[src/rtl/instr_stream_loader.sv]
// instr_stream_loader: run-time loader for the mips16_sc instruction store.
// Accepts a byte stream (valid/ready), reads a 16-bit big-endian word count N,
// then assembles N big-endian 32-bit words and writes them to consecutive
// instruction addresses starting at 0 while holding the core stalled.
//
// Optional feature: define LOADER_CHECKSUM_EN to require a trailing XOR
// checksum byte over all data bytes; a mismatch parks the loader in ERROR.
//
// Ports:
//   clock, reset            rising-edge clock, async active-high reset
//   start                   pulse; begins a load from IDLE/DONE(/ERROR)
//   rx_data/rx_valid/rx_ready  byte stream handshake (rx_ready registered)
//   instr_wr_en/addr/data   one-cycle write strobe to instruction store
//   instr_stall_sl          high while a load is in progress
//   ready_out               program loaded
//   words_loaded            words written this load (saturates at DEPTH)
//   overflow                header count exceeded DEPTH
//   err                     checksum mismatch (0 when feature disabled)
module instr_stream_loader #(
    parameter int unsigned ADDR_WIDTH = 8,
    parameter int unsigned DEPTH      = 256
) (
    input  logic                  clock,
    input  logic                  reset,
    input  logic                  start,
    input  logic [7:0]            rx_data,
    input  logic                  rx_valid,
    output logic                  rx_ready,
    output logic                  instr_wr_en,
    output logic [ADDR_WIDTH-1:0] instr_wr_addr,
    output logic [31:0]           instr_wr_data,
    output logic                  instr_stall_sl,
    output logic                  ready_out,
    output logic [ADDR_WIDTH:0]   words_loaded,
    output logic                  overflow,
    output logic                  err
);

    localparam int unsigned CNT_W = 16;
    localparam int unsigned HDR_W = CNT_W + 1;
    localparam int unsigned WL_W  = ADDR_WIDTH + 1;
    localparam logic [WL_W-1:0]  DEPTH_WL = WL_W'(DEPTH);
    localparam logic [HDR_W-1:0] DEPTH_N  = HDR_W'(DEPTH);

    typedef enum logic [2:0] {
        S_IDLE, S_LEN_HI, S_LEN_LO, S_DATA, S_FIN, S_DONE, S_CSUM, S_ERROR
    } state_t;

    state_t             state;
    logic [CNT_W-1:0]   word_cnt_n;   // header word count N
    logic [CNT_W-1:0]   word_idx;     // index of the word being assembled
    logic [1:0]         byte_cnt;
    logic [23:0]        word_buf;     // first three bytes of the current word
`ifdef LOADER_CHECKSUM_EN
    logic [7:0]         csum;
`endif

    logic               accept;
    logic               can_start;
    logic               last_word;
    logic               in_range;
    logic [CNT_W-1:0]   hdr_n;

    // Handshake and decode helpers
    always_comb begin
        accept    = rx_valid && rx_ready;
        hdr_n     = {word_cnt_n[15:8], rx_data};
        last_word = (word_idx + 16'd1) == word_cnt_n;
        in_range  = HDR_W'(word_idx) < DEPTH_N;
        can_start = (state == S_IDLE) || (state == S_DONE);
`ifdef LOADER_CHECKSUM_EN
        can_start = can_start || (state == S_ERROR);
`endif
    end

`ifndef LOADER_CHECKSUM_EN
    assign err = 1'b0;
`endif

    // Loader FSM with registered outputs
    always_ff @(posedge clock or posedge reset) begin
        if (reset) begin
            state          <= S_IDLE;
            rx_ready       <= 1'b0;
            instr_wr_en    <= 1'b0;
            instr_wr_addr  <= '0;
            instr_wr_data  <= '0;
            instr_stall_sl <= 1'b0;
            ready_out      <= 1'b0;
            words_loaded   <= '0;
            overflow       <= 1'b0;
            word_cnt_n     <= '0;
            word_idx       <= '0;
            byte_cnt       <= '0;
            word_buf       <= '0;
`ifdef LOADER_CHECKSUM_EN
            csum           <= '0;
            err            <= 1'b0;
`endif
        end else begin
            instr_wr_en <= 1'b0;
            if (start && can_start) begin
                state          <= S_LEN_HI;
                rx_ready       <= 1'b1;
                instr_stall_sl <= 1'b1;
                ready_out      <= 1'b0;
                words_loaded   <= '0;
                overflow       <= 1'b0;
                word_cnt_n     <= '0;
                word_idx       <= '0;
                byte_cnt       <= '0;
`ifdef LOADER_CHECKSUM_EN
                csum           <= '0;
                err            <= 1'b0;
`endif
            end else begin
                case (state)
                    S_LEN_HI: begin
                        if (accept) begin
                            word_cnt_n[15:8] <= rx_data;
                            state            <= S_LEN_LO;
                        end
                    end
                    S_LEN_LO: begin
                        if (accept) begin
                            word_cnt_n[7:0] <= rx_data;
                            overflow        <= HDR_W'(hdr_n) > DEPTH_N;
                            if (hdr_n == '0) begin
`ifdef LOADER_CHECKSUM_EN
                                state    <= S_CSUM;
`else
                                state    <= S_FIN;
                                rx_ready <= 1'b0;
`endif
                            end else begin
                                state <= S_DATA;
                            end
                        end
                    end
                    S_DATA: begin
                        if (accept) begin
                            byte_cnt <= byte_cnt + 2'd1;
`ifdef LOADER_CHECKSUM_EN
                            csum     <= csum ^ rx_data;
`endif
                            if (byte_cnt != 2'd3) begin
                                word_buf <= {word_buf[15:0], rx_data};
                            end else begin
                                // Out-of-range words are consumed but not written
                                instr_wr_en   <= in_range;
                                instr_wr_addr <= ADDR_WIDTH'(word_idx);
                                instr_wr_data <= {word_buf, rx_data};
                                word_idx      <= word_idx + 16'd1;
                                if (words_loaded < DEPTH_WL)
                                    words_loaded <= words_loaded + WL_W'(1);
                                if (last_word) begin
`ifdef LOADER_CHECKSUM_EN
                                    state    <= S_CSUM;
`else
                                    state    <= S_FIN;
                                    rx_ready <= 1'b0;
`endif
                                end
                            end
                        end
                    end
`ifdef LOADER_CHECKSUM_EN
                    S_CSUM: begin
                        if (accept) begin
                            rx_ready <= 1'b0;
                            if (rx_data == csum) begin
                                state <= S_FIN;
                            end else begin
                                state <= S_ERROR;
                                err   <= 1'b1;
                            end
                        end
                    end
`endif
                    // Lets the final write retire before signalling ready
                    S_FIN: begin
                        state          <= S_DONE;
                        ready_out      <= 1'b1;
                        instr_stall_sl <= 1'b0;
                    end
                    default: ;
                endcase
            end
        end
    end

endmodule

[config.mk]
export PLATFORM = ihp-sg13g2
export DESIGN_NAME = instr_stream_loader
export DESIGN_NICKNAME = d
export VERILOG_FILES = /design/src/rtl/instr_stream_loader.sv
export SDC_FILE = /design/constraint.sdc
export NUM_CORES = 1
export LEC_CHECK = 0
export BUFFER_PORTS_ARGS = -buffer_cell sg13g2_buf_2
export CAP_MARGIN = 20
export CORE_MARGIN = 25
export CORE_UTILIZATION = 50
export DETAILED_ROUTE_END_ITERATION = 8
export GPL_TIMING_DRIVEN = 0
export PLACE_DENSITY = 0.75
export REMOVE_ABC_BUFFERS = 1
export SYNTH_ARGS = -nofsm -noshare
export SYNTH_HDL_FRONTEND = slang
export SYNTH_SLANG_ARGS = --single-unit
export TNS_END_PERCENT = 20
[constraint.sdc]
create_clock -name clock -period 2.1 [get_ports clock]
set_input_delay 0.105 -clock clock [delete_from_list [all_inputs] [get_ports clock]]
set_output_delay 0.105 -clock clock [all_outputs]
set_load 0.01 [all_outputs]
[ihp-sg13g2_excerpts/config.mk]
# Some lines of ihp-sg13g2/config.mk
# The design's config.mk overrides what is set with ?=.
export DONT_USE_CELLS += \
sg13g2_lgcp_1 \
sg13g2_sighold \
sg13g2_slgcp_1 \
sg13g2_dfrbp_2
export IO_PLACER_V ?= Metal2
export IO_PLACER_H ?= Metal3
export CORE_MARGIN ?= 17.5
export PLACE_DENSITY ?= 0.65
export MIN_ROUTING_LAYER    ?= Metal2
export MAX_ROUTING_LAYER    ?= Metal5
[ihp-sg13g2_excerpts/tech.lef]
# Some lines of ihp-sg13g2/lef/sg13g2_tech.lef
LAYER Metal2
  TYPE ROUTING ;
  DIRECTION VERTICAL ;
  PITCH 0.48 ;
  WIDTH 0.20 ;
END Metal2
LAYER Metal3
  TYPE ROUTING ;
  DIRECTION HORIZONTAL ;
  PITCH 0.42 ;
  WIDTH 0.20 ;
END Metal3
LAYER Metal4
  TYPE ROUTING ;
  DIRECTION VERTICAL ;
  PITCH 0.48 ;
  WIDTH 0.20 ;
END Metal4
LAYER Metal5
  TYPE ROUTING ;
  DIRECTION HORIZONTAL ;
  PITCH 0.42 ;
  WIDTH 0.20 ;
END Metal5
# Some lines of ihp-sg13g2/lef/sg13g2_stdcell.lef
SITE CoreSite
  CLASS CORE ;
  SIZE 0.48 BY 3.78 ;
END CoreSite
[ihp-sg13g2_excerpts/setRC.tcl]
# Some lines of ihp-sg13g2/setRC.tcl
# Resistance in kohm and capacitance in pF, per um of wire. Final timing uses extracted values instead.
set_layer_rc -layer Metal2 -resistance 2.53519E-03 -capacitance 1.69121E-04
set_layer_rc -layer Metal3 -resistance 1.54329E-03 -capacitance 1.82832E-04
set_layer_rc -layer Metal4 -resistance 6.31424E-04 -capacitance 1.66454E-04
set_layer_rc -layer Metal5 -resistance 6.84051E-04 -capacitance 8.57431E-05
set_wire_rc -signal -resistance 2.07259E-03 -capacitance 1.73072E-04
set_wire_rc -clock -resistance 2.48603E-03 -capacitance 1.44812E-04
[ihp-sg13g2_excerpts/cells.lib]
/* An excerpt, not the whole library; the values are those that the flow read. Cells: for some kinds
   of gate, the type with the most instances after synthesis of the first run. Some cells of the
   worst setup path after layout of the first run are included. Some of that path's arcs have their
   delay table, with only the index points near the path's slews and loads. Where several tables fit
   an arc's edges, the slowest sets its delay; tables that set no delay on this path are left out.
   The other tables are samples, cut to their first index points. Other cells, attributes and tables
   are omitted. */
/* ihp-sg13g2/lib/sg13g2_stdcell_typ_1p20V_25C.lib */
library (sg13g2_stdcell_typ_1p20V_25C) {
  delay_model : table_lookup;
  capacitive_load_unit (1,pf);
  leakage_power_unit : "1pW";
  time_unit : "1ns";
  voltage_unit : "1V";
  nom_temperature : 25;
  nom_voltage : 1.2;
  operating_conditions (sg13g2_stdcell_typ_1p20V_25C) {
    process : 1;
    temperature : 25;
    voltage : 1.2;
  }
  power_lut_template (POWER_7x7ds1) {
    variable_1 : input_transition_time;
    variable_2 : total_output_net_capacitance;
  }
  lu_table_template (TIMING_DELAY_7x7ds1) {
    variable_1 : input_net_transition;
    variable_2 : total_output_net_capacitance;
  }
  power_lut_template (passive_POWER_7x1ds1) {
    variable_1 : input_transition_time;
  }
  cell (sg13g2_buf_1) {
    area : 7.2576;
    pin (X) {
      direction : "output";
      function : "A";
      max_capacitance : 0.3;
      timing () {
        related_pin : "A";
        timing_sense : positive_unate;
        timing_type : combinational;
        cell_rise (TIMING_DELAY_7x7ds1) {
          index_1 ("0.0186, 0.0966, 0.174");
          index_2 ("0.001, 0.0234, 0.039");
          values ( \
            "0.0497009, 0.115315, 0.158891", \
            "0.0829743, 0.149228, 0.192875", \
            "0.103788, 0.170779, 0.214343" \
          );
        }
      }
    }
    pin (A) {
      direction : "input";
      capacitance : 0.00226339;
      rise_capacitance : 0.00229273;
      fall_capacitance : 0.00223405;
    }
  }
  cell (sg13g2_dfrbpq_1) {
    area : 48.9888;
    cell_leakage_power : 510.516;
    pin (Q) {
      direction : "output";
      function : "IQ";
      max_capacitance : 0.3;
      timing () {
        related_pin : "CLK";
        timing_sense : non_unate;
        timing_type : rising_edge;
        cell_rise (TIMING_DELAY_7x7ds1) {
          index_1 ("0.0186, 0.0966");
          index_2 ("0.001, 0.0234");
          values ( \
            "0.156312, 0.221556", \
            "0.193883, 0.259702" \
          );
        }
      }
    }
    pin (CLK) {
      direction : "input";
      capacitance : 0.00276968;
      rise_capacitance : 0.00296935;
      fall_capacitance : 0.00253673;
      internal_power () {
        rise_power (passive_POWER_7x1ds1) {
          index_1 ("0.0186, 0.0966, 0.174");
          values ( \
            "0.0110468, 0.0106605, 0.0106869" \
          );
        }
      }
    }
    pin (D) {
      direction : "input";
      capacitance : 0.00141962;
      rise_capacitance : 0.00140953;
      fall_capacitance : 0.00142972;
    }
    pin (RESET_B) {
      direction : "input";
      capacitance : 0.00508666;
      rise_capacitance : 0.00509659;
      fall_capacitance : 0.00507838;
    }
    ff (IQ,IQN) {
      clear : "RESET_B'";
      clocked_on : "CLK";
      next_state : "D";
    }
  }
  cell (sg13g2_mux2_1) {
    area : 18.144;
    cell_leakage_power : 246.339;
    pin (X) {
      direction : "output";
      function : "(!S*A0)+(S*A1)";
      max_capacitance : 0.3;
      internal_power () {
        related_pin : "S";
        rise_power (POWER_7x7ds1) {
          index_1 ("0.0186, 0.0966, 0.174");
          index_2 ("0.001, 0.0234");
          values ( \
            "0.00907677, 0.00945737", \
            "0.00898543, 0.00934673", \
            "0.00895423, 0.00924473" \
          );
        }
      }
    }
    pin (A0) {
      direction : "input";
      capacitance : 0.00278055;
      rise_capacitance : 0.00282301;
      fall_capacitance : 0.00273808;
    }
    pin (A1) {
      direction : "input";
      capacitance : 0.00288461;
      rise_capacitance : 0.0029269;
      fall_capacitance : 0.00284232;
    }
    pin (S) {
      direction : "input";
      capacitance : 0.00505031;
      rise_capacitance : 0.00509659;
      fall_capacitance : 0.00500403;
    }
  }
  cell (sg13g2_nand3b_1) {
    area : 12.7008;
    pin (Y) {
      direction : "output";
      function : "!(!A_N*B*C)";
      max_capacitance : 0.3;
      timing () {
        related_pin : "C";
        timing_sense : negative_unate;
        timing_type : combinational;
        cell_fall (TIMING_DELAY_7x7ds1) {
          index_1 ("0.0966, 0.174, 0.3294");
          index_2 ("0.001, 0.0234");
          values ( \
            "0.0852217, 0.226951", \
            "0.10193, 0.253028", \
            "0.125252, 0.297875" \
          );
        }
      }
    }
    pin (A_N) {
      direction : "input";
      capacitance : 0.00222256;
      rise_capacitance : 0.00225252;
      fall_capacitance : 0.00219259;
    }
    pin (B) {
      direction : "input";
      capacitance : 0.00297309;
      rise_capacitance : 0.00307879;
      fall_capacitance : 0.00286738;
    }
    pin (C) {
      direction : "input";
      capacitance : 0.00298984;
      rise_capacitance : 0.00311115;
      fall_capacitance : 0.00286853;
    }
  }
  cell (sg13g2_nor2_1) {
    area : 7.2576;
    pin (Y) {
      direction : "output";
      function : "!(A+B)";
      max_capacitance : 0.3;
      timing () {
        related_pin : "B";
        timing_sense : negative_unate;
        timing_type : combinational;
        cell_rise (TIMING_DELAY_7x7ds1) {
          index_1 ("0.0186, 0.0966, 0.174, 0.3294");
          index_2 ("0.001, 0.0234, 0.039");
          values ( \
            "0.0354437, 0.167884, 0.257977", \
            "0.0583183, 0.203188, 0.293381", \
            "0.0706742, 0.236449, 0.327929", \
            "0.0875366, 0.294866, 0.395804" \
          );
        }
      }
    }
    pin (A) {
      direction : "input";
      capacitance : 0.00304068;
      rise_capacitance : 0.00301218;
      fall_capacitance : 0.00306918;
    }
    pin (B) {
      direction : "input";
      capacitance : 0.00291906;
      rise_capacitance : 0.00299277;
      fall_capacitance : 0.00284534;
    }
  }
  cell (sg13g2_o21ai_1) {
    area : 9.072;
    cell_leakage_power : 126.64;
    pin (Y) {
      direction : "output";
      function : "!((A1+A2)*B1)";
      max_capacitance : 0.3;
      timing () {
        related_pin : "B1";
        timing_sense : negative_unate;
        timing_type : combinational;
        when : "(!A1 * A2)";
        cell_rise (TIMING_DELAY_7x7ds1) {
          index_1 ("0.0186, 0.0966");
          index_2 ("0.001, 0.0234, 0.039");
          values ( \
            "0.0262113, 0.103863, 0.156151", \
            "0.049992, 0.147256, 0.200681" \
          );
        }
      }
    }
    pin (A1) {
      direction : "input";
      capacitance : 0.00337155;
      rise_capacitance : 0.00346418;
      fall_capacitance : 0.00327892;
    }
    pin (A2) {
      direction : "input";
      capacitance : 0.0033406;
      rise_capacitance : 0.00352754;
      fall_capacitance : 0.00315366;
    }
    pin (B1) {
      direction : "input";
      capacitance : 0.00320963;
      rise_capacitance : 0.00329962;
      fall_capacitance : 0.00311964;
    }
  }
  cell (sg13g2_or3_1) {
    area : 12.7008;
    pin (X) {
      direction : "output";
      function : "(A+B+C)";
      max_capacitance : 0.3;
      timing () {
        related_pin : "C";
        timing_sense : positive_unate;
        timing_type : combinational;
        cell_fall (TIMING_DELAY_7x7ds1) {
          index_1 ("0.0966, 0.174");
          index_2 ("0.001, 0.0234, 0.039");
          values ( \
            "0.141305, 0.216676, 0.254781", \
            "0.164365, 0.241043, 0.27962" \
          );
        }
      }
    }
    pin (A) {
      direction : "input";
      capacitance : 0.00259423;
      rise_capacitance : 0.00260481;
      fall_capacitance : 0.00258366;
    }
    pin (B) {
      direction : "input";
      capacitance : 0.00252763;
      rise_capacitance : 0.00256438;
      fall_capacitance : 0.00249088;
    }
    pin (C) {
      direction : "input";
      capacitance : 0.00240308;
      rise_capacitance : 0.00249939;
      fall_capacitance : 0.00230678;
    }
  }
}
== The excerpt's cells in the synthesized netlist of the first run ==
Instances and area
  dfrbpq_1: number 115, area of all instances 5633.7 um^2
  mux2_1: number 63, area of all instances 1143.1 um^2
  o21ai_1: number 51, area of all instances 462.7 um^2
  nor2_1: number 32, area of all instances 232.2 um^2
  buf_1: number 20, area of all instances 145.2 um^2
  nand3b_1: number 4, area of all instances 50.8 um^2
  or3_1: number 3, area of all instances 38.1 um^2
  types not in the excerpt (23): number 239, area of all instances 2364.0 um^2
  all cells: number 527, area of all instances 10069.8 um^2

== Worst setup path after layout of the first run, arc by arc ==
Extracted parasitics: loads include the wires, and delays are computed at the effective capacitance, not at the whole load.
Launch
  path kind: register -> register
  clock arrival at the launching flip-flop: 0.3568 ns
Arcs
  dfrbpq_1: arc CLK -> Q, edge in and out rise -> rise, wire delay to the input 0.0000 ns, input transition 0.0249 ns, load capacitance 0.0159 pF, cell delay 0.2027 ns, arrival at the output 0.5594 ns
  buf_1: arc A -> X, edge in and out rise -> rise, wire delay to the input 0.0000 ns, input transition 0.0727 ns, load capacitance 0.0231 pF, cell delay 0.1378 ns, arrival at the output 0.6973 ns
  buf_1: arc A -> X, edge in and out rise -> rise, wire delay to the input 0.0004 ns, input transition 0.1009 ns, load capacitance 0.0346 pF, cell delay 0.1813 ns, arrival at the output 0.8790 ns
  nand3b_1: arc C -> Y, edge in and out rise -> fall, wire delay to the input 0.0003 ns, input transition 0.1466 ns, load capacitance 0.0177 pF, cell delay 0.2059 ns, arrival at the output 1.0852 ns
  or3_1: arc C -> X, edge in and out fall -> fall, wire delay to the input 0.0003 ns, input transition 0.1729 ns, load capacitance 0.0026 pF, cell delay 0.1696 ns, arrival at the output 1.2551 ns
  buf_1: arc A -> X, edge in and out fall -> fall, wire delay to the input 0.0000 ns, input transition 0.0357 ns, load capacitance 0.0321 pF, cell delay 0.1346 ns, arrival at the output 1.3897 ns
  buf_1: arc A -> X, edge in and out fall -> fall, wire delay to the input 0.0005 ns, input transition 0.1050 ns, load capacitance 0.0405 pF, cell delay 0.1823 ns, arrival at the output 1.5725 ns
  buf_1: arc A -> X, edge in and out fall -> fall, wire delay to the input 0.0009 ns, input transition 0.1305 ns, load capacitance 0.0398 pF, cell delay 0.1878 ns, arrival at the output 1.7612 ns
  buf_1: arc A -> X, edge in and out fall -> fall, wire delay to the input 0.0006 ns, input transition 0.1289 ns, load capacitance 0.0496 pF, cell delay 0.2093 ns, arrival at the output 1.9711 ns
  nor2_1: arc B -> Y, edge in and out fall -> rise, wire delay to the input 0.0003 ns, input transition 0.1584 ns, load capacitance 0.0061 pF, cell delay 0.1049 ns, arrival at the output 2.0763 ns
  o21ai_1: arc A2 -> Y, edge in and out rise -> fall, wire delay to the input 0.0000 ns, input transition 0.0882 ns, load capacitance 0.0054 pF, cell delay 0.0808 ns, arrival at the output 2.1572 ns
  o21ai_1: arc B1 -> Y, edge in and out fall -> rise, wire delay to the input 0.0000 ns, input transition 0.0654 ns, load capacitance 0.0084 pF, cell delay 0.0701 ns, arrival at the output 2.2273 ns
End of the path
  arrival time: 2.2274 ns
  data required time: 2.3196 ns
  setup slack: 0.0922 ns

==> reports/metrics.yaml, run 1 <==
place:
  dp_slack_ps: 191.4
  dp_hpwl_mm: 14.23
  gp_congestion: 0.5048
  port_buffers: 65
  placedCellCount: 608
detailed_routing:
  vias_per_cell: 6.598
  drt-total-wl_mm: 20.23
  drt_first_pass_iters: 5
  num_vias: 4493
  drtIter0Drc: 308
  metal2Wirelength_mm: 10.94
  wl_per_cell_microns: 29.70
  ant_nets: 0
  drc_errors: 0
  wl_metal3_mm: 8.352
  dr_wl_metal4_microns: 931
power_and_ir_drop:
  leakagePower_uw: 0.5591
  ir_worst_vdd_mv: 3.851
  power_density_nw_per_um2: 496.1
clock_tree:
  clk_latency_ps: 370
  clockBufferDepth: 3
  cts_num_sinks: 115
  clkTransAtPathRegs_ps: 20
  cts_max_level: 5
  cts_root_buffer: "buf_8"
  cts_inserted_buffers: 49
  cts_tree: "built"
timing:
  fin_crit_sh_pct: 95.61
  drv_fanout: 1
  finalHoldWorstSlack_ps: 108.4
  slew_viol_final: 0
  fin_crit_ps: 2008
  tightest_slew_ps: 328.9
  hold_violations: 0
  setup_slack_ps: 92.22
  fmax_mhz: 498.1
  setup_viol: 0
  slew_headroom_pct: 86.88
  fin_skew_ps: 12.18
  grt_setup_unrepaired: "no"
logic_synthesis:
  ys_types: 30
  ys_ff_latch: 115
  yosysSeqAreaShare_pct: 55.95
  ys_warn_count: 1
  synth_area_per_cell_sq_um: 19.11
  synthCells: 527
  synth_area_sq_um: 10070
die:
  die-area_sq_um: 36830
  row_count: 37
  die_x_microns: 191.9
  io_pins: 67
  die_y_microns: 191.9
  nWellTaps: 0
  initial_core_util_pct: 51.02
  core-area_sq_um: 19740
run_status:
  violations: "fanout limit"
  outcome: "complete, but fails checks"
grt:
  grt_pass1_vias: 4496
  overflow: 0
  grt_max_degree: 17
  antenna_found_initial: 0
  grt_first_pass_wirelength_mm: 31.80
  track_usage_pct: 7.525
finish:
  area_growth_pct: 23.26
  multi_input_area_sq_um: 3923
  final_cell_mix: "dfrbpq_1 (115), buf_2 (66), mux2_1 (63)"
  fin_cells: 681
  nFillCells: 917
  seq_area_sq_um: 5634
  nNetsFinal: 682
  diodes: 0
  drive_gt1_share_pct: 17.77
  layout_commonest_cell: "dfrbpq_1"
worst_hold_path:
  min_path_type: "in2reg"
critical_path:
  critical_path_class: "reg2reg"
  cp_max_fo: 8
  cp-end-kind: "flop"
  critical_path.startpoint_type: "flop"
  cp.arrival_ps: 2230
  required_ps: 2320
job:
  drv_cap: 0
[sequential cells by signal, summed over array words and instances (netlist names)]
signal	flops
byte_cnt	2
instr_stall_sl	1
instr_wr_addr	8
instr_wr_data	32
instr_wr_en	1
overflow	1
ready_out	1
rx_ready	1
state	3
word_buf	24
word_cnt_n	16
word_idx	16
words_loaded	9
[routing by layer]
metal,up-vias,share of wire (%),GRT usage (%)
Metal5,-,0,0
Metal4,0,4.6,0.1220
Metal3,177,41,10.96
Metal2,2092,54,20.07
Metal1,2224,-,-
[kinds of logic after synthesis]
kind of cell              synth area share, %
xor gates and xnor gates                3.892
AOI/OAI and AO/OA                       8.719
and+or+nand+nor                         14.92
DFF                                     55.95
muxes                                   11.35
buffers and inverters                   5.099
other                                 0.07207
[stage by stage]
step,utilization [%],setup TNS (ps),area [sq um],power [uW]
2_1_floorplan,-,-21260,9665,2981
3_3_place_gp,51.96,-112740,10260,3008
3_5_place_dp,54.09,0,10680,3001
4_1_cts,62.73,0,12380,6167
5_1_grt,62.89,0,12410,6300
6_report,62.89,0,12410,6158
[synthesized netlist by cell type]
library cell	count	area, sq um
nor2b_1	7	63.50
nor3_1	16	145.2
inv_1	20	108.9
xnor2_1	17	246.8
nor4_2	3	65.32
mux2_1	63	1143
or2_1	1	9.072
and3_1	1	12.70
nand2_1	37	268.5
a21oi_1	28	254.0
buf_2	16	145.2
o21ai_1	51	462.7
nand4_1	12	130.6
buf_4	3	43.55
nor4_1	11	119.8
a21o_1	7	88.91
buf_1	20	145.2
dfrbpq_1	115	5634
nor2_2	2	21.77
buf_8	3	70.76
a22oi_1	4	43.39
a221oi_1	2	29.03
and2_1	6	54.43
nand2b_1	8	72.58
nor2_1	32	232.2
tielo	1	7.258
nand3b_1	4	50.80
or3_1	3	38.10
xor2_1	10	145.2
nand3_1	24	217.7
[power by group]
part,internal [uW],switching [uW]
combinational,19.4,44.1
clock,2270,898
sequential,2930,0
total,5220,942
[repair_timing]
item                       in CTS  in global routing
hold endpoints to repair       32                  0
hold buffers                    8                  0
setup buffers                   0                  3
setup endpoints to repair       0                  5
resized for setup               0                  1
[worst max-delay path: stages, from the launching register on]
cell and delay, ps:
dfrbpq_1 200, buf_1 140, buf_1 180, nand3b_1 210, or3_1 170, buf_1 130
buf_1 180, buf_1 190, buf_1 210, nor2_1 100, o21ai_1 80, o21ai_1 70
[final cells by class]
cell class | instances | share of cell area, %
flip-flops and latches | 115 | 45.39
clock buffers | 49 | 12.12
repair buffers | 134 | 9.385
multi-input cells | 349 | 31.60
tie cells | 1 | 0.05847
inverters | 20 | 0.8771
clock inverters | 13 | 0.5701
[worst paths after layout]
check | startpoint | endpoint | slack (ps) | depth (start not counted)
setup reg to reg | state[0] | word_idx[1] | 90 | 11
max in group asynchronous | reset | instr_wr_addr[1] | 910 | 7
min in group asynchronous | reset | word_buf[12] | 300 | 4
hold / removal | start | instr_stall_sl | 110 | 4
hold reg to reg | instr_wr_addr[5] | instr_wr_addr[5] | 300 | 2
setup / recovery | state[0] | word_idx[1] | 90 | 11
(Power assumes the default switching activity.)
==> inputs of run 2 (changes only) <==
--- a/config.mk
+++ b/config.mk
@@ -8,10 +8,11 @@
 export BUFFER_PORTS_ARGS = -buffer_cell sg13g2_buf_2
 export CAP_MARGIN = 20
 export CORE_MARGIN = 25
-export CORE_UTILIZATION = 50
+export CORE_UTILIZATION = 45
 export DETAILED_ROUTE_END_ITERATION = 8
+export GPL_ROUTABILITY_DRIVEN = 0
 export GPL_TIMING_DRIVEN = 0
-export PLACE_DENSITY = 0.75
+export PLACE_DENSITY = 0.68
 export REMOVE_ABC_BUFFERS = 1
 export SYNTH_ARGS = -nofsm -noshare
 export SYNTH_HDL_FRONTEND = slang
==> run 2 against run 1 <==
Sequential power about the same. Largest cell class unchanged. Final cell count decreased by 0.15%. Global-route usage is 0.61 points lower. Combinational power grew 2%. The run still ends with fanout limit unresolved.
==> reports/metrics.yaml, run 2 (same netlist as run 1, synthesis figures left out) <==
run_status:
  outcome: "complete, but fails checks"
  violations: "fanout limit"
power_and_ir_drop:
  power_frac_seq_pct: 47.5  # about the same
  power_density_nw_per_um2: 497.0  # +0.17%
  total_power_uw: 6162  # about the same
  power_frac_clock_pct: 51.5  # about the same
  intPower_uw: 5216  # about the same
  sw_frac_of_total_pct: 15.35  # +0.050 points
  p_switching_uw: 945.8  # +0.39%
  leakagePower_uw: 0.6927  # +24%
  ir_worst_vdd_mv: 9.889  # +160%
  p_comb_share_pct: 1.1  # about the same
timing:
  grt_setup_unrepaired: "no"
  tightest_slew_ps: 347.8  # +18.92 ps
  fin_crit_sh_pct: 92.35  # -3.3 points
  fin_crit_ps: 1939  # -68.37 ps
  setup_viol: 0  # unchanged
  hold_violations: 0  # unchanged
  drv_fanout: 1  # unchanged
  slew_viol_final: 0  # unchanged
  setup-tns-final_ps: 0  # unchanged
  fin_skew_ps: 7.942  # -4.239 ps
  fmax_mhz: 515.6  # +3.5%
  slew_headroom_pct: 86.13  # -0.75 points
finish:
  drive_gt1_share_pct: 17.79  # +0.026 points
  diodes: 0  # unchanged
  layout_commonest_cell: "dfrbpq_1"
  largest_registers: "instr_wr_data (32), word_buf (24)"
  largest_register_ff_count: 32  # unchanged
  final_cell_mix: "dfrbpq_1 (115), buf_2 (67), mux2_1 (63)"
  nNetsFinal: 681  # -0.15%
  regMostFlops: "instr_wr_data"
  area_growth_pct: 23.14
detailed_routing:
  drtIter0Drc: 247  # -20%
  num_vias: 4360  # -3.0%
  vias_per_cell: 6.412  # -2.8%
  drt_first_pass_iters: 4  # -1
  drt-total-wl_mm: 20.02  # -1.0%
  wl_per_cell_microns: 29.44  # -0.88%
  ant_nets: 0  # unchanged
  drc_errors: 0  # unchanged
die:
  die_x_microns: 199.6  # +4.0%
  initial_core_util_pct: 45.91  # -5.1 points
  die_y_microns: 199.6  # +4.0%
  core-area_sq_um: 21940  # +11%
  row_count: 39  # +5.4%
  nWellTaps: 0  # unchanged
  die-area_sq_um: 39840  # +8.2%
  io_pins: 67  # unchanged
critical_path:
  cp.arrival_ps: 2180  # -50 ps
  critical_path_class: "reg2reg"
  max_stage_delay_ps: 330  # +120 ps
  cp_cell_sequence: "buf_1 -> buf_1 -> nand3_1 -> nor2_1 -> buf_1 -> nand2_1 -> xnor2_1 -> nor4_1 -> a21o_1"
  critPathTopFamily: "simple AND/OR/NAND/NOR gates"
  cp-end-kind: "flop"
  crit_top_cell: "buf_1"
  cp_slowest_cell: "nand3_1"
  required_ps: 2340  # +20 ps
  cp_max_fo: 8  # unchanged
  cp_num_buf_inv: 3  # -3
  critical_path.startpoint_type: "flop"
clock_tree:
  cts_root_buffer: "buf_8"
  clockBufferDepth: 3  # unchanged
  clk_latency_ps: 370  # about the same
  clkTransAtPathRegs_ps: 20  # about the same
  cts_max_level: 5  # unchanged
  cts_tree: "built"
  cts_inserted_buffers: 49  # unchanged
  cts_num_sinks: 115  # unchanged
place:
  port_buffers: 65  # unchanged
  dp_hpwl_mm: 14.35  # +0.80%
job:
  drv_cap: 0  # unchanged
grt:
  antenna_found_initial: 0  # unchanged
  track_usage_pct: 6.917  # -0.61 points
  grt_max_degree: 17  # unchanged
  overflow: 0  # unchanged
  grt_pass1_vias: 4551  # +1.2%
  grt_first_pass_wirelength_mm: 31.31  # -1.5%
worst_hold_path:
  min_path_type: "in2reg"
-- run 2: cell count changes in the layout (fill, tap and decap cells not counted), sizes merged --
cell	previous run	this run
buf	175	174
-- run 2: final timing paths --
kind	slack, ps	cells after the start	endpoint	start
worst min-delay path	90	4	instr_stall_sl	start
worst max register to register	160	9	state[2]	word_idx[0]
min in group asynchronous	290	4	word_cnt_n[15]	reset
worst max-delay path	160	9	state[2]	word_idx[0]
worst min register to register	280	2	instr_wr_addr[5]	instr_wr_addr[5]
max in group asynchronous	1040	7	word_buf[12]	reset
-- run 2: final cells by class --
class,instances,area [sq um]
sequential,115,5634
inverter,20,108.9
tie,1,7.258
multi-input combinational,349,3915
fill,1115,9536
timing repair buffer,133,1159
clock buffer,49,1504
clock inverter,13,70.76
-- run 2: stage by stage --
stage | instance area, sq um | util, % | hold slack [ps] | setup slack (ps) | cells
after floorplan | 9665 | - | 203.8 | -184.9 | 485
after global placement | 10260 | 46.75 | 279.4 | -935.3 | 550
after detailed placement | 10690 | 48.73 | 278.0 | 181.4 | 610
after CTS | 12400 | 56.51 | 78.31 | 153.4 | 680
after global routing | 12400 | 56.53 | 102.2 | 7.886 | 680
final | 12400 | 56.53 | 89.66 | 160.6 | 680
-- run 2: tightest hold or removal path: cells and delay by family --
kind / cells / cell delay, ps
AO/OA/AOI/OAI: 1 / 80
AND/OR/NAND/NOR: 2 / 170
buffers and inverters: 1 / 60
-- run 2: what timing repair did --
action,4_1_cts,5_1_grt
hold buffers,8,0
setup buffers,0,0
resized for setup,0,2
setup endpoints to repair,0,15
endpoints found under the hold margin,31,0
-- run 2: power by group through the flow --
stage	clock, uW	sequential [uW]	combinational, uW
after floorplan	0	2960	22.1
after global placement	0	2970	43.4
after detailed placement	0	2950	55.8
after CTS	3190	2920	65.3
after global routing	3330	2920	70.5
final	3170	2930	64.8
-- run 2: metal layers --
| layer | up-vias | wire (microns) | track usage, % |
|---|---|---|---|
| Metal2 | 2049 | 10970 | 18.36 |
| Metal3 | 93 | 8628 | 10.22 |
| Metal1 | 2218 | - | - |
| Metal5 | - | 0 | 0 |
| Metal4 | 0 | 421 | 0 |
==> inputs of run 3 (changes only) <==
--- a/config.mk
+++ b/config.mk
@@ -5,6 +5,7 @@
 export SDC_FILE = /design/constraint.sdc
 export NUM_CORES = 1
 export LEC_CHECK = 0
+export ABC_AREA = 1
 export BUFFER_PORTS_ARGS = -buffer_cell sg13g2_buf_2
 export CAP_MARGIN = 20
 export CORE_MARGIN = 25
@@ -12,7 +13,7 @@
 export DETAILED_ROUTE_END_ITERATION = 8
 export GPL_ROUTABILITY_DRIVEN = 0
 export GPL_TIMING_DRIVEN = 0
-export PLACE_DENSITY = 0.68
+export PLACE_DENSITY = 0.69
 export REMOVE_ABC_BUFFERS = 1
 export SYNTH_ARGS = -nofsm -noshare
 export SYNTH_HDL_FRONTEND = slang
==> run 3 against run 2 <==
The run still ends with fanout limit unresolved. Combinational power grew to 16 times the previous value. Worst setup slack worse by 98 ps. Routed wire length decreased by 5.1%. Critical endpoint is now state[1]. Largest cell class unchanged. Largest power group is now sequential cells.
==> reports/metrics.yaml, run 3 <==
run_status:
  outcome: "complete, but fails checks"
  violations: "fanout limit"
critical_path:
  critical_path.startpoint_type: "flop"
  cp.depth: 16  # +7
  cp-end-kind: "flop"
  required_ps: 2340  # about the same
  cp_max_fo: 5  # -3
  crit_path_end: "state[1]"
  r2r_start: "word_idx[0]"
  r2r_end: "state[1]"
  critical_path_class: "reg2reg"
  cp_num_buf_inv: 1  # -2
  crit_top_cell: "nand2_2"
  cp.arrival_ps: 2280  # +100 ps
  critPathTopFamily: "simple AND/OR/NAND/NOR gates"
  max_stage_delay_ps: 200  # -130 ps
  reg2reg_slack_ps: 60  # -100 ps
  cp_slowest_cell: "dfrbpq_2"
  cp-startpoint: "word_idx[0]"
  rr_worst_depth: 16  # +7
  cp_cell_sequence: "nand3_1 -> nor3_2 -> nand4_1 -> buf_2 -> nor3_2 -> nand3_1 -> nor3_2 -> nand3_1 -> nand2_2 -> nand2_2 -> nand2_2 -> nand3_1 -> nand2_2 -> nand2_2 -> nand2_2 -> nand2_2"
timing:
  finalHoldWorstSlack_ps: 155.4  # +65.77 ps
  setup_slack_ps: 63.01  # -97.58 ps
  fmax_mhz: 490.9  # -4.8%
  fin_crit_sh_pct: 97.00  # +4.6 points
  slew_viol_final: 0  # unchanged
  tightest_slew_ps: 354.4  # +6.521 ps
  fin_skew_ps: 16.17  # +8.226 ps
  fin_crit_ps: 2037  # +97.58 ps
  setup_viol: 0  # unchanged
  drv_fanout: 1  # unchanged
  slew_headroom_pct: 85.87  # -0.26 points
  setup-tns-final_ps: 0  # unchanged
  hold_violations: 0  # unchanged
  grt_setup_unrepaired: "yes"
die:
  nWellTaps: 0  # unchanged
  io_pins: 67  # unchanged
  die-area_sq_um: 37950  # -4.7%
  die_x_microns: 194.8  # -2.4%
  row_count: 37  # -5.1%
  initial_core_util_pct: 46.85  # +0.94 points
  die_y_microns: 194.8  # -2.4%
  core-area_sq_um: 20140  # -8.2%
grt:
  grt_first_pass_wirelength_mm: 29.88  # -4.6%
  grt_max_degree: 17  # unchanged
  grt_pass1_vias: 4598  # +1.0%
  track_usage_pct: 6.660  # -0.26 points
  overflow: 0  # unchanged
  antenna_found_initial: 0  # unchanged
power_and_ir_drop:
  power_frac_clock_pct: 40.0  # -12 points
  power_density_nw_per_um2: 651.3  # +31%
  ir_worst_vdd_mv: 8.940  # -9.6%
  p_comb_share_pct: 12.7  # +12 points
  p_switching_uw: 1672  # +77%
  power_frac_seq_pct: 47.3  # -0.2 points
  sw_frac_of_total_pct: 21.14  # +5.8 points
  leakagePower_uw: 0.5867  # -15%
  intPower_uw: 6237  # +20%
  total_power_uw: 7910  # +28%
logic_synthesis:
  ys_types: 25  # -17%
  synth_area_sq_um: 9435  # -6.3%
  synth_top_area_share_pct: 59.71  # +3.8 points
  synth_ff_type: "dfrbpq_1"
  ys_warn_count: 1  # unchanged
  yosysMostFrequentCell: "dfrbpq_1"
  yosys-top-cells-count: "dfrbpq_1 (115), nand2_1 (103), inv_1 (75)"
  synth_area_per_cell_sq_um: 16.38  # -14%
  synthCells: 576  # +9.3%
  yosysSeqAreaShare_pct: 59.71  # +3.8 points
  yosys.area.top_type: "dfrbpq_1"
  synth.top_cells.by_area: "dfrbpq_1 (60%), nand2_1 (7.9%), nor2_1 (5.5%)"
  ys_ff_latch: 115  # unchanged
place:
  dp_hpwl_mm: 13.68  # -4.7%
  dp_slack_ps: -681.1  # -862.5 ps
  port_buffers: 65  # unchanged
clock_tree:
  cts_inserted_buffers: 49  # unchanged
  clk_latency_ps: 370  # about the same
  clockBufferDepth: 3  # unchanged
  cts_tree: "built"
  cts_max_level: 5  # unchanged
  cts_num_sinks: 115  # unchanged
  cts_root_buffer: "buf_8"
  clkTransAtPathRegs_ps: 20  # about the same
finish:
  regMostFlops: "instr_wr_data"
  largest_registers: "instr_wr_data (32), word_buf (24)"
  area_growth_pct: 28.73
  largest_register_ff_count: 32  # unchanged
  layout_commonest_cell: "dfrbpq_1"
  diodes: 0  # unchanged
  final_cell_mix: "dfrbpq_1 (112), nand2_1 (91), inv_1 (88)"
  nNetsFinal: 758  # +11%
  drive_gt1_share_pct: 19.82  # +2.0 points
worst_hold_path:
  min_delay_path_depth: 4  # unchanged
  min_path_type: "in2reg"
detailed_routing:
  ant_nets: 0  # unchanged
  drc_errors: 0  # unchanged
  wl_per_cell_microns: 25.10  # -15%
  num_vias: 4430  # +1.6%
  vias_per_cell: 5.852  # -8.7%
  drt_first_pass_iters: 4  # unchanged
  drtIter0Drc: 222  # -10%
  drt-total-wl_mm: 19.00  # -5.1%
job:
  drv_cap: 0  # unchanged
## run 3: changes by cell type after synthesis, sizes merged, moves of 8 or more
cell | previous run | this run
nand2b | 8 | 0
buf | 42 | 25
xor2 | 10 | 2
nor4 | 14 | 3
inv | 20 | 75
nor2 | 34 | 71
nand2 | 37 | 107
mux2 | 63 | 8
## run 3: cell families after synthesis
kind of cell / synth area share, %
simple gates: 20.54
xor+xnor: 2.154
mux: 1.538
other cells: 0.07692
buf+inv: 6.500
flops: 59.71
compound gates: 9.481
## run 3: worst register-to-register path: stages (launching register included)
cell      delay [ps]
dfrbpq_2         200
nand3_1          140
nor3_2           150
nand4_1          110
buf_2            110
nor3_2           170
nand3_1          200
nor3_2           140
nand3_1          140
nand2_2           80
nand2_2           60
nand2_2           30
nand3_1          100
nand2_2          100
nand2_2           90
nand2_2           50
nand2_2           40
## run 3: worst min-delay path by stage
stage            startpoint         endpoint  slack (ps)
3_3_place_gp   word_buf[20]     word_buf[20]         280
4_1_cts               start  words_loaded[2]          90
6_report              start  words_loaded[2]         160
2_1_floorplan    rx_data[2]   word_cnt_n[10]         210
5_1_grt            rx_valid    word_cnt_n[1]         160
3_5_place_dp    word_buf[6]      word_buf[6]         280
## run 3: power groups by stage
stage	combinational, uW	clock [uW]	sequential, uW
global route	1130	3310	3770
floorplan	635	0	3740
CTS	964	3180	3740
finish	1010	3160	3740
detailed placement	937	0	3760
global placement	851	0	3760
## run 3: cell type report
cell class / count / area (sq um)
fillers: 1045 / 7994
flip-flops and latches: 115 / 5639
multi-input cells: 360 / 3246
clock buffers: 49 / 1504
repair buffers: 144 / 1270
inverters: 75 / 408.2
clock inverters: 13 / 70.76
tie cells: 1 / 7.258
## run 3: per-layer routing
| metal | wire (microns) | global-route usage (%) | share of wire [%] | up-vias |
|---|---|---|---|---|
| Metal2 | 10520 | 16.87 | 55 | 2065 |
| Metal1 | - | - | - | 2296 |
| Metal4 | 318 | 0 | 1.7 | 0 |
| Metal5 | 0 | 0 | 0 | - |
| Metal3 | 8154 | 10.46 | 43 | 69 |
## run 3: what timing repair did
item	in CTS	in global routing
hold buffers	8	0
endpoints found under the hold margin	24	0
gates resized for setup	7	23
endpoints found under the setup margin	14	17
pin swaps	3	12
setup buffers	4	16
## run 3: metrics by stage
step / util, % / instances / cell area, sq um
2_1_floorplan: - / 551 / 9230
3_3_place_gp: 48.76 / 616 / 9820
3_5_place_dp: 50.67 / 669 / 10200
4_1_cts: 59.36 / 741 / 11960
5_1_grt: 60.31 / 757 / 12150
6_report: 60.31 / 757 / 12150
